[src/rtl/bitstream_reader.sv]
// Unpacks MSB-first variable-length fields (0..32 bits) from a stream of 32-bit words.
// Keeps the byte-alignment remainder so parsers can skip padding with an align request.
module bitstream_reader #(
  parameter int MAXLEN = 32
) (
  input  logic                          clk,
  input  logic                          rst,
  input  logic                          ivalid,
  input  logic [MAXLEN-1:0]             idata,
  output logic                          iready,
  input  logic                          req_valid,
  input  logic [$clog2(MAXLEN):0]       req_length,
  input  logic                          req_align,
  output logic                          req_ready,
  output logic                          ovalid,
  output logic [MAXLEN-1:0]             odata,
  output logic [2:0]                    rest,
  output logic [$clog2(2*MAXLEN):0]     level
);

  localparam int BUF_W = 2 * MAXLEN;
  localparam int LEN_W = $clog2(MAXLEN) + 1;
  localparam int LVL_W = $clog2(BUF_W) + 1;

  logic [BUF_W-1:0]  buf_q, buf_d;
  logic [LVL_W-1:0]  level_q, level_d;
  logic [2:0]        pos_q, pos_d;
  logic              ovalid_q, ovalid_d;
  logic [MAXLEN-1:0] odata_q, odata_d;

  logic [LEN_W-1:0]  len_clamped;
  logic [LEN_W-1:0]  eff_len;
  logic [LEN_W-1:0]  consume;
  logic [LVL_W-1:0]  level_after;
  logic [MAXLEN-1:0] field;
  logic              fire;
  logic              accept;

  // Bits still needed to reach the next byte boundary.
  assign rest = 3'd0 - pos_q;

  // NOTE: every always_comb output gets a default at the top, so no path can infer a latch.
  always_comb begin
    len_clamped = req_length;
    eff_len     = '0;
    fire        = 1'b0;
    consume     = '0;
    level_after = level_q;
    accept      = 1'b0;
    field       = '0;
    buf_d       = buf_q;
    level_d     = level_q;
    pos_d       = pos_q;
    ovalid_d    = 1'b0;
    odata_d     = odata_q;

    if (req_length > LEN_W'(MAXLEN))
      len_clamped = LEN_W'(MAXLEN);
    eff_len = req_align ? LEN_W'(rest) : len_clamped;

    // Requests only see the registered level, never a word arriving this cycle.
    fire        = req_valid & (level_q >= LVL_W'(eff_len));
    consume     = fire ? eff_len : '0;
    level_after = level_q - LVL_W'(consume);
    accept      = ivalid & (level_after <= LVL_W'(MAXLEN));

    // A shift by the full width yields zero, which covers the L=0 case.
    field = buf_q[BUF_W-1 -: MAXLEN] >> (LEN_W'(MAXLEN) - eff_len);

    buf_d = buf_q << consume;
    if (accept)
      buf_d = buf_d | ({idata, {MAXLEN{1'b0}}} >> level_after);
    level_d = level_after + (accept ? LVL_W'(MAXLEN) : '0);
    pos_d   = pos_q + consume[2:0];

    ovalid_d = fire & ~req_align;
    if (ovalid_d)
      odata_d = field;
  end

  // NOTE: the shift buffer is ordinary flop state (not a RAM), so it is cleared on reset
  // to keep the invalid tail at zero for the OR-based append.
  always_ff @(posedge clk or posedge rst) begin
    if (rst) begin
      buf_q    <= '0;
      level_q  <= '0;
      pos_q    <= '0;
      ovalid_q <= 1'b0;
      odata_q  <= '0;
    end else begin
      // NOTE: non-blocking assignments so all state updates from the same pre-edge values.
      buf_q    <= buf_d;
      level_q  <= level_d;
      pos_q    <= pos_d;
      ovalid_q <= ovalid_d;
      odata_q  <= odata_d;
    end
  end

  assign req_ready = fire;
  assign iready    = level_after <= LVL_W'(MAXLEN);
  assign ovalid    = ovalid_q;
  assign odata     = odata_q;
  assign level     = level_q;

endmodule
[config.mk]
export PLATFORM = ihp-sg13g2
export DESIGN_NAME = bitstream_reader
export DESIGN_NICKNAME = d
export VERILOG_FILES = /design/src/rtl/bitstream_reader.sv
export SDC_FILE = /design/constraint.sdc
export NUM_CORES = 1
export LEC_CHECK = 0
export CAP_MARGIN = 20
export CORE_MARGIN = 22
export CORE_UTILIZATION = 60
export CTS_CLUSTER_SIZE = 5
export DETAILED_ROUTE_END_ITERATION = 8
export DONT_BUFFER_PORTS = 1
export PLACE_DENSITY = 0.76
export SYNTH_ARGS = -nofsm -noshare
export SYNTH_HDL_FRONTEND = slang
export SYNTH_SLANG_ARGS = --single-unit
[constraint.sdc]
create_clock -name clk -period 3.4 [get_ports clk]
set_clock_uncertainty 0.1 [all_clocks]
set_input_delay 0.17 -clock clk [delete_from_list [all_inputs] [get_ports clk]]
set_output_delay 0.17 -clock clk [all_outputs]
set_load 0.05 [all_outputs]
==> results of run 1 <==
Yosys cell counts, types with 71 or more instances:
cell type / count / area share [%]
sg13g2_a22oi_1: 87 / 3.6
sg13g2_a221oi_1: 124 / 6.8
sg13g2_inv_1: 109 / 2.2
sg13g2_nor2_1: 118 / 3.2
sg13g2_mux2_1: 138 / 9.5
sg13g2_buf_2: 71 / 2.4
sg13g2_dfrbpq_1: 107 / 20
sg13g2_a21oi_1: 95 / 3.3
sg13g2_nand3_1: 96 / 3.3
sg13g2_nand2_1: 235 / 6.4
sg13g2_buf_1: 166 / 4.6
sg13g2_o21ai_1: 142 / 4.9
sg13g2_mux4_1: 91 / 13
area by class of cell:
cell class,count,area [sq um],share of cell area (%)
inverters,115,659,2.47
multi-input cells,1421,17500,65.6
clock inverters,5,27.2,0.102
flip-flops and latches,107,5240,19.6
clock buffers,17,749,2.81
repair buffers,327,2510,9.38
placed cells by master (no fill, tap or decap), drive strengths merged:
master and n:
nor4 17, o21ai 142, nand3 96, or4 6
inv 120, nand2b 44, mux4 91, xnor2 18
dfrbpq 107, a21o 30, or3 11, nand4 19
nor2 120, or2 32, nand2 237, nor3 40
and3 11, and2 36, buf 341, nand3b 3
mux2 138, dlygate4sd3 3, and4 9, nor2b 11
xor2 1, a21oi 98, a22oi 87, a221oi 124
registers in the layout, summed over array words and instances (netlist names):
name    count
buf_q      64
pos_q       3
ovalid      1
level       7
odata      32
per-stage QoR:
stage | cells | hold slack [ns] | setup TNS [ns] | utilization (%) | setup slack [ns]
after floorplan | 1944 | 0.222 | 0 | - | 0.640
after global routing | 1992 | 0.0419 | -0.484 | 61.2 | -0.124
final | 1992 | 0.0442 | -0.0372 | 61.2 | -0.0372
after CTS | 1955 | 0.0263 | 0 | 60.5 | 0.101
after detailed placement | 1930 | 0.186 | 0 | 58.7 | 0.111
after global placement | 1930 | 0.182 | 0 | 58.7 | 0.0938
cell families after synthesis:
logic type             count (synthesis)  synth area share [%]
multiplexers                         229                  22.6
buffers and inverters                416                  14.0
AND/OR/NAND/NOR                      692                  22.5
XOR/XNOR                              19                  1.04
AO/OA/AOI/OAI                        481                  20.1
flip-flops                           107                  19.8
layer usage:
layer / global-route usage (%) / up-vias / share of wire, %
Metal2: 35.7 / 7640 / 40
Metal4: 2.47 / 149 / 13
Metal5: 0.352 / - / 1.6
Metal3: 24.9 / 1496 / 45
Metal1: - / 7253 / -
worst max-delay path, delay by kind of cell (launching register included):
family	cells	cell delay (ns)
AOI/OAI and AO/OA	6	0.97
buffers and inverters	18	1.38
DFF	1	0.23
muxes	1	0.16
and+or+nand+nor	4	0.49
worst max-delay path by stage:
stage	from	endpoint	slack (ns)	cells past startpoint
CTS	pos_q[1]	buf_q[31]	0.10	15
detailed placement	req_align	buf_q[52]	0.11	16
floorplan	level[1]	iready	0.64	17
finish	pos_q[1]	buf_q[54]	-0.04	29
global route	pos_q[1]	buf_q[54]	-0.12	29
global placement	req_length[5]	buf_q[31]	0.09	15
what timing repair did:
item                                    CTS  global route
gates resized for setup                   0             3
hold endpoints to repair                  3             0
endpoints found under the setup margin    0            16
setup buffers                             0            37
hold buffers                              3             0
==> summary.md, run 1 <==
The run finished, with violations left. The checks that failed: max-fanout violations, negative setup slack. After clock tree synthesis, the clock-pin slew on the worst setup and hold paths is 0.03 ns. In this run the critical register-to-register path is launched from pos_q[1]. In this design, the stage delay of the slowest critical-path cell is 0.28 ns. The layout has 2,329 filler cells.

The number of cell instances on the worst register-to-register path was 29. The root buffer cell chosen for the clock tree is sg13g2_buf_8. The placed instances occupy a cell area of 25,600 sq um. Setup repair after global routing could not meet its margin everywhere. The number of antenna diodes in the final layout is 0. The path class of the tightest hold or removal check is primary input to register. The tool flagged a number of max-cap violations equal to 0. The count of state elements after synthesis is 107, and the net count reported at finish is 2,032. The final number of hold-violating endpoints is 0, and the share of the yosys chip area belonging to registers is 19.8%.

The number of failing setup endpoints in the final timing report was 1. The class of the most critical setup path is register to register. The total area inside the core boundary comes to 43,600 sq um.

Detailed placement finished with a half-perimeter wire length of 63,500 microns. STA classifies the critical path startpoint as a register. Dividing the detail-routed via count by the number of cells gives 8.30. The synthesized netlist contains 41 unique library cells. For the required time of the critical path, the log shows 3.48 ns.

The wire length on Metal4 was 10,300 microns; the mean area per synthesized cell was 13.6 sq um. The slew at the pin with the worst max-slew slack was 0.533 ns. Compared with the post-synthesis result, the final layout area differs by 0.960%. At the end of routability-driven placement, the weighted congestion stood at 0.668. The setup check on the worst reg-to-reg path leaves a slack of -0.04 ns. The floorplan die area was 64,500 sq um; the combined area of all synthesized cells was 26,400 sq um. The most numerous cell on the critical path was sg13g2_buf_1.

For the warning count from the yosys run, the log shows 1. The fraction of final layout cells with drive strength greater than 1 is 3.56%. The number of global-route vias before repair is 15.3k, and the number of placement rows is 55. The number of port buffers was 0. When the netlist entered floorplanning its net count stood at 1,987. The first global-routing pass estimated 115,000 microns of wire.

Largest fanout on the critical path: 6. In the global route stage, overall resource usage came out at 15.5%. The wire length after detailed routing is 78,100 microns, and the instance count of the mapped netlist is 1,944. With fillers left out, the area of the finished cells amounts to 26,700 sq um.

The number of max-fanout violations in the final report is 1, and the sum of routed wire segments on Metal2 is 31,300 microns. The starting DRC count in detailed routing was 1,869. CTS saw 107 sinks. The main flop type after synthesis was sg13g2_dfrbpq_1. The tools report the number of ports placed on the die boundary as 88. The starting utilization of the core area was 60.6%; the maximum clock rate was 0.291 GHz. STA classifies the critical path endpoint as a register. The worst pin sits at a relative slew slack of 78.8%. Before antenna repair, the detailed router went through 7 iterations. The slowest stage of the critical path is the sg13g2_nand3_1 cell. For the clock latency on the worst-skew pair, the log shows 0.31 ns.

TritonCTS created 17 clock buffers. Sink of the worst hold path: buf_q[0]. CTS built an H-tree with a depth of 4.

The smallest clock period supported by the final layout is computed as 3.44 ns. The run gives 0 as the number of nets with antenna violations after detailed routing. The run gives 17 as the pin count of the biggest net entering global routing. The horizontal extent of the die is 254 microns, and the inserted tap cell count is 0. For this block, the via count after detailed routing is 16.5k. Capture instance of the worst register-to-register path: buf_q[54].

The logs give -0.0372 ns for the worst setup slack after layout and 2 for the largest buffer count on any clock path. TritonCTS built the clock tree. The count of final max-slew check failures was 0.

The share of the cycle needed by the critical path after routing works out to 101%. The die is 254 microns tall. The arrival time of the worst setup path is 3.51 ns, and the initial antenna violation count is 0.

Detailed routing placed a total of 35,200 microns of wire on Metal3. For this run the aggregate overflow at the end of global routing stands at 0. Worst hold path stage count: 2. The hold path startpoint is ivalid. The run gives 0 as the number of DRC violations after detailed routing.

The routed wirelength normalized by instance count works out to 39.2 microns.
Power of run 1 is not shown: default switching activity piles up to over one toggle a cycle in this logic, so the estimate is an artifact.
==> run 2: changes to the inputs <==
--- a/config.mk
+++ b/config.mk
@@ -5,13 +5,13 @@
 export SDC_FILE = /design/constraint.sdc
 export NUM_CORES = 1
 export LEC_CHECK = 0
-export CAP_MARGIN = 20
+export CAP_MARGIN = 10
 export CORE_MARGIN = 22
 export CORE_UTILIZATION = 60
 export CTS_CLUSTER_SIZE = 5
 export DETAILED_ROUTE_END_ITERATION = 8
 export DONT_BUFFER_PORTS = 1
-export PLACE_DENSITY = 0.76
+export PLACE_DENSITY = 0.83
 export SYNTH_ARGS = -nofsm -noshare
 export SYNTH_HDL_FRONTEND = slang
 export SYNTH_SLANG_ARGS = --single-unit
==> summary.md, run 2 (synthesized netlist as in run 1, its figures left out) <==
The congestion estimate from routability-driven global placement came to 0.686. Setup total negative slack on the finished layout was measured at 0 ns. The tools report the initial antenna violation count as 0. Setup violations remaining at the end of the flow were counted as 0.

Clock period minus worst slack: 3.24 ns. Inserted tap cell count: 0. Path class of the lowest-slack min-delay path: primary input to register. In the final layout, the multi-input gates occupy 17,500 sq um. After floorplanning, the core was divided into 55 placement rows. The final number of hold-violating endpoints was 0.

The startpoint identified for the worst register-to-register timing path is level[4]. The cell chosen for the clock root is sg13g2_buf_8. TritonCTS built the clock tree. Summed over all nets, wire length on Metal3 after detailed routing comes to 34,400 microns. The final reports fail on max-fanout violations. For the count of final max-slew check failures, the log shows 0. The worst pin sits at a relative slew slack of 77.9%.

The critical path contains buffers and inverters numbering 7 combined. The top cell types in the final layout, fill and taps aside, are 259 x sg13g2_buf_1, 235 x sg13g2_nand2_1, 142 x sg13g2_o21ai_1, 138 x sg13g2_mux2_1, 124 x sg13g2_a221oi_1. The worst setup path is of the register to register kind. Timing would allow up to 0.309 GHz. For the pin with the worst max-slew slack, the measured transition is 0.554 ns. On the worst path, the slowest cell contributes a delay of 0.38 ns.

The Metal3 track utilization from global routing came out at 24.6%. For the total clock sinks, the log shows 107. Post-synthesis to final-layout area growth: 0.130%. Hold path startpoint: ivalid. In this run the number of H-tree levels came out at 4. The logs give 17 for the pin count of the biggest net entering global routing and 17 for the total CTS buffers. The register-to-register path setup slack was 0.16 ns. The number of antenna diodes in the final layout is 0.

In this run the worst path has a maximum fanout of 8. The required time of the critical path is 3.48 ns, and the post-CTS clock slew at the launch and capture registers of the worst setup and hold paths is 0.03 ns. After detailed routing, the number of remaining DRC violations is 0.

The floorplan die area came out at 64,500 sq um. Among cell families on the critical path, the largest total delay comes from buffers and inverters. The logs give 1,999 for the net count reported at finish and 0 for the total overflow reported by the global router.

For this run, the detailed router's first-pass iteration total came to 5. The run gives 0.31 ns as the clock latency on the worst-skew pair. The Metal2 usage in global routing came out at 35.5%.

The count of cells resized by post-cts repair came out at 0. The number of global-route vias before repair is 15.3k, and the wire length on Metal4 is 11,500 microns. In the final layout, flip-flops and latches occupy 5240 sq um. The number of cells on the worst reg-to-reg path is 17. The die extent in y was 254 microns; the layout filler cell count was 2,303.

Ranked by flip-flop count, first place goes to buf_q. The routed wirelength normalized by instance count works out to 40.0 microns. The fraction of final layout cells with drive strength greater than 1 was 3.62%.

The largest buffer count on any clock path came out at 2. The most congested layer reported by global routing was Metal2. The vias per cell is 8.62.

Across every metal layer, demand over resource in global routing totals 15.5%. The flow ran to the end, but the final reports show violations. In the final routing, the length of wire on Metal2 measures 30,200 microns. The most numerous cell on the critical path was sg13g2_buf_1. The global-route track usage on Metal4 is 2.47%.

The register with the most flip-flops in the layout has 64 of them. For the sum of net half-perimeters after detailed placement, the log shows 64,100 microns. The run gives 0.0466 ns as the final hold slack. The horizontal extent of the die was 254 microns.

Capture instance of the worst register-to-register path: buf_q[48]. STA puts the critical path data arrival time at 3.32 ns. The share of the cycle needed by the critical path after routing is 95.3%.

For this design, the slowest cell found on the critical path is sg13g2_dfrbpq_1. The core region is 43,600 sq um. The routed layout has 16.9k vias.

Traced cell by cell, the critical path runs through nor2_1 > a22oi_1 > o21ai_1 > buf_1 > nor4_2 > nor2_2 > inv_4 > nand2_1 > buf_1 > buf_1 > buf_1 > buf_1 > buf_1 > nand2b_1 > o21ai_1 > a221oi_1 > a21o_1. Capturing element type of the critical path: a register. Setup repair after global routing left no endpoint under its margin. In this run the count of I/O pins placed on the die edge is 88. The count of nets left with antenna violations once routing finished came out at 0. STA classifies the critical path startpoint as a register. The path with the worst hold slack has its endpoint at buf_q[0]. The first global-routing pass estimated 115,000 microns of wire. The number of port buffers works out to 0. Counting instances, the worst hold path has a depth of 3. Once the floorplan was initialized, standard cells occupied 60.6% of the core.

The most common cell after layout, fill and taps aside was sg13g2_buf_1. In this run, the number of DRC markers left after iteration 0 of detailed routing was 2,156. For the wire length after detailed routing, the log shows 78,300 microns. The number of max-fanout violations in the final report is 1. The run gives 0 as the reported max-cap violation count.
-- run 2: area by class of cell --
class,count,area share [%]
Inverter,115,2.49
Sequential cell,107,19.8
Clock inverter,5,0.103
Clock buffer,17,2.83
Multi-Input combinational cell,1421,66.1
Timing Repair Buffer,294,8.66
-- run 2: worst max-delay path by stage --
stage | startpoint | to | slack (ns) | cells after the start
after floorplan | level[1] | iready | 0.64 | 17
after global placement | level[4] | buf_q[44] | 0.35 | 15
after detailed placement | level[4] | buf_q[58] | 0.25 | 15
after CTS | level[4] | iready | 0.12 | 15
after global routing | level[4] | iready | 0.03 | 12
final | level[4] | buf_q[48] | 0.16 | 17
-- run 2: per-layer routing --
layer | part of all wire, % | vias to the layer above
Metal5 | 2.9 | -
Metal4 | 15 | 210
Metal2 | 39 | 7711
Metal1 | - | 7192
Metal3 | 44 | 1783
-- run 2: through the flow --
stage,instances,setup WS [ns],instance area [sq um],utilization (%)
after floorplan,1944,0.640,26400,-
after global placement,1932,0.354,25600,58.8
after detailed placement,1932,0.251,25600,58.8
after CTS,1957,0.125,26500,60.7
after global routing,1959,0.0333,26500,60.7
final,1959,0.159,26500,60.7
-- run 2: worst min-delay path: stages --
cell	delay, ns
sg13g2_nand3_1	0.03
sg13g2_buf_2	0.14
sg13g2_o21ai_1	0.07
-- run 2: repair_timing --
item | 4_1_cts | 5_1_grt
setup endpoints to repair | 0 | 1
hold endpoints to repair | 3 | 0
setup buffers | 0 | 2
hold buffers | 3 | 0
Power of run 2 is left out for the same reason.
==> run 3: changes to the inputs <==
--- a/config.mk
+++ b/config.mk
@@ -8,9 +8,11 @@
 export CAP_MARGIN = 10
 export CORE_MARGIN = 22
 export CORE_UTILIZATION = 60
+export CTS_BUF_LIST = sg13g2_buf_8
 export CTS_CLUSTER_SIZE = 5
 export DETAILED_ROUTE_END_ITERATION = 8
 export DONT_BUFFER_PORTS = 1
+export HOLD_SLACK_MARGIN = 0.12
 export PLACE_DENSITY = 0.83
 export SYNTH_ARGS = -nofsm -noshare
 export SYNTH_HDL_FRONTEND = slang
==> summary.md, run 3 (synthesized netlist as in run 1, its figures left out) <==
After routing, the total negative slack on setup checks comes to 0 ns. The worst setup path is launched from a register. The floorplan die area was 64,500 sq um; the stage delay of the slowest cell on the critical path was 0.44 ns. The logs give 0.25 ns for the clock latency on the worst-skew pair and 0.309 GHz for the maximum clock rate. The tools report the reported max-cap violation count as 0. buf_q holds more flip-flops than any other register. Setup violations remaining at the end of the flow were counted as 0. In this run the remaining antenna-violating nets after routing total 0.

The count of cells in the finished layout, fillers not included, comes to 1,960. After layout, the worst path uses 95.2% of the clock period. The number of antenna diodes in the final layout is 0. For the global-route wire length before repair, the log shows 114,000 microns. The total CTS buffers is 17. The required time of the critical path was 3.39 ns. On the critical path, the stage with the largest delay is an instance of sg13g2_a221oi_1. For the final number of hold-violating endpoints, the log shows 0. The capturing element type of the critical path is a register. The critical path in this run is classified as register to register.

The tools report the number of max-fanout violations in the final report as 1. The signal on the critical path passes through nor2_1 > a22oi_1 > a21oi_1 > a21o_1 > buf_1 > nand3_1 > nand4_1 > a221oi_1 > a21oi_1 > mux4_1 > nand2_1 > nand4_1. Post-synthesis to final-layout area growth: -1.15%.

For the pin with the worst max-slew slack, the measured transition is 0.585 ns. The layout has 2,351 filler cells. Before CTS, the worst setup slack after placement is 0.251 ns. In this run the worst path has a maximum fanout of 8. Wire length after detailed routing: 77,500 microns.

Row generation in the floorplan step produced 55 rows. The starting utilization of the core area is 60.6%, and the maximum level of the CTS H-tree is 4. After detailed routing, the number of vias per cell comes to 8.47. The most common cell after layout, fill and taps aside was sg13g2_buf_1. After global routing the overflow that remains totals 0. Largest buffer count on any clock path: 2.

Setup repair after global routing left no endpoint under its margin. The worst path meets setup with 0.162 ns of slack. For this run, the total global-route usage over all layers was measured as 15.4%. The register with the most flip-flops in the layout has 64 of them. The total area inside the core boundary comes to 43,600 sq um. TritonCTS built the clock tree. Count of cells resized by post-cts repair: 0. Entering global routing, the biggest net connects 17 pins.

The fraction of final layout cells with drive strength greater than 1 was 3.67%. In this run, the number of DRC markers left after iteration 0 of detailed routing was 2,013. The clock net in this run drives a total of 107 sinks.

The count of final max-slew check failures was 0; the number of ports placed on the die boundary was 88. Path class of the lowest-slack min-delay path: primary input to register. After the last flow step, the layout net total stands at 2,000. From bottom edge to top edge, the die measures 254 microns. At the end of routability-driven placement, the weighted congestion stood at 0.686. The flow inserted 0 tap cells. Across all layers, the routed design uses 16.6k vias. The run gives 15.3k as the number of global-route vias before repair. Cell chosen for the clock root: sg13g2_buf_8. The post-CTS clock slew at the launch and capture registers of the worst setup and hold paths is 0.04 ns.

The run finished, with violations left. The post-placement cell count is 1,932. After detailed routing, the number of remaining DRC violations is 0.

In the layout the commonest cells are 259 x sg13g2_buf_1, 235 x sg13g2_nand2_1, 142 x sg13g2_o21ai_1, 138 x sg13g2_mux2_1, 124 x sg13g2_a221oi_1. Headroom to the max-slew limit came out at 76.7%. On the final layout, the worst hold slack is 0.161 ns. The checks that failed: max-fanout violations.

Measured along the x axis, the die boundary spans 254 microns. The initial antenna violation count is 0. The worst path needs 3.24 ns of the cycle, external delays included.

Data on the critical path arrives at its endpoint at 3.23 ns. Dividing the detail-routed wire length by the instance count gives 39.5 microns. The pre-antenna-repair detailed-routing pass consisted of 5 iterations. Number of port buffers: 0. The run gives 64,100 microns as the sum of net half-perimeters after detailed placement.
## run 3: cell types whose count changed in the layout (fill, tap and decap cells not counted)
cell	before	now
sg13g2_buf_16	16	0
sg13g2_buf_8	5	21
sg13g2_buf_2	25	26
## run 3: through the flow
stage	instance area [sq um]	utilization [%]
after floorplan	26400	-
after global placement	25600	58.8
after detailed placement	25600	58.8
after CTS	26100	59.9
after global routing	26100	60.0
final	26100	60.0
## run 3: what timing repair did
| item | CTS | global route |
|---|---|---|
| hold endpoints to repair | 4 | 0 |
| setup buffers | 0 | 3 |
| hold buffers | 3 | 0 |
| setup endpoints to repair | 0 | 1 |
## run 3: final cells by class
| type | instances | area (sq um) | area share (%) |
|---|---|---|---|
| multi-input combinational | 1421 | 17500 | 67.0 |
| clock inverter | 5 | 27.2 | 0.104 |
| inverter | 115 | 659 | 2.52 |
| clock buffer | 17 | 401 | 1.53 |
| sequential | 107 | 5240 | 20.0 |
| timing repair buffer | 295 | 2300 | 8.81 |
## run 3: worst paths after layout
path | from | to | slack, ns | cells past startpoint
max in group asynchronous | rst | buf_q[17] | 2.17 | 4
worst max register to register | level[4] | buf_q[40] | 0.16 | 12
worst min-delay path | req_align | odata[15] | 0.16 | 3
worst max-delay path | level[4] | buf_q[40] | 0.16 | 12
worst min register to register | pos_q[2] | pos_q[2] | 0.28 | 2
min in group asynchronous | rst | odata[9] | 0.31 | 2
## run 3: metal layers
layer / vias to the layer above / global-route usage, % / routed length (microns)
Metal1: 7199 / - / -
Metal5: - / 0.864 / 2060
Metal3: 1610 / 24.6 / 34500
Metal4: 168 / 2.53 / 10700
Metal2: 7622 / 34.9 / 30200
## run 3: worst max-delay path: cells and delay by family, from the launching register on
family | cells | cell delay [ns]
flops | 1 | 0.38
buf+inv | 1 | 0.19
compound gates | 5 | 1.37
simple gates | 5 | 0.76
mux | 1 | 0.28
Power of run 3 is left out for the same reason.
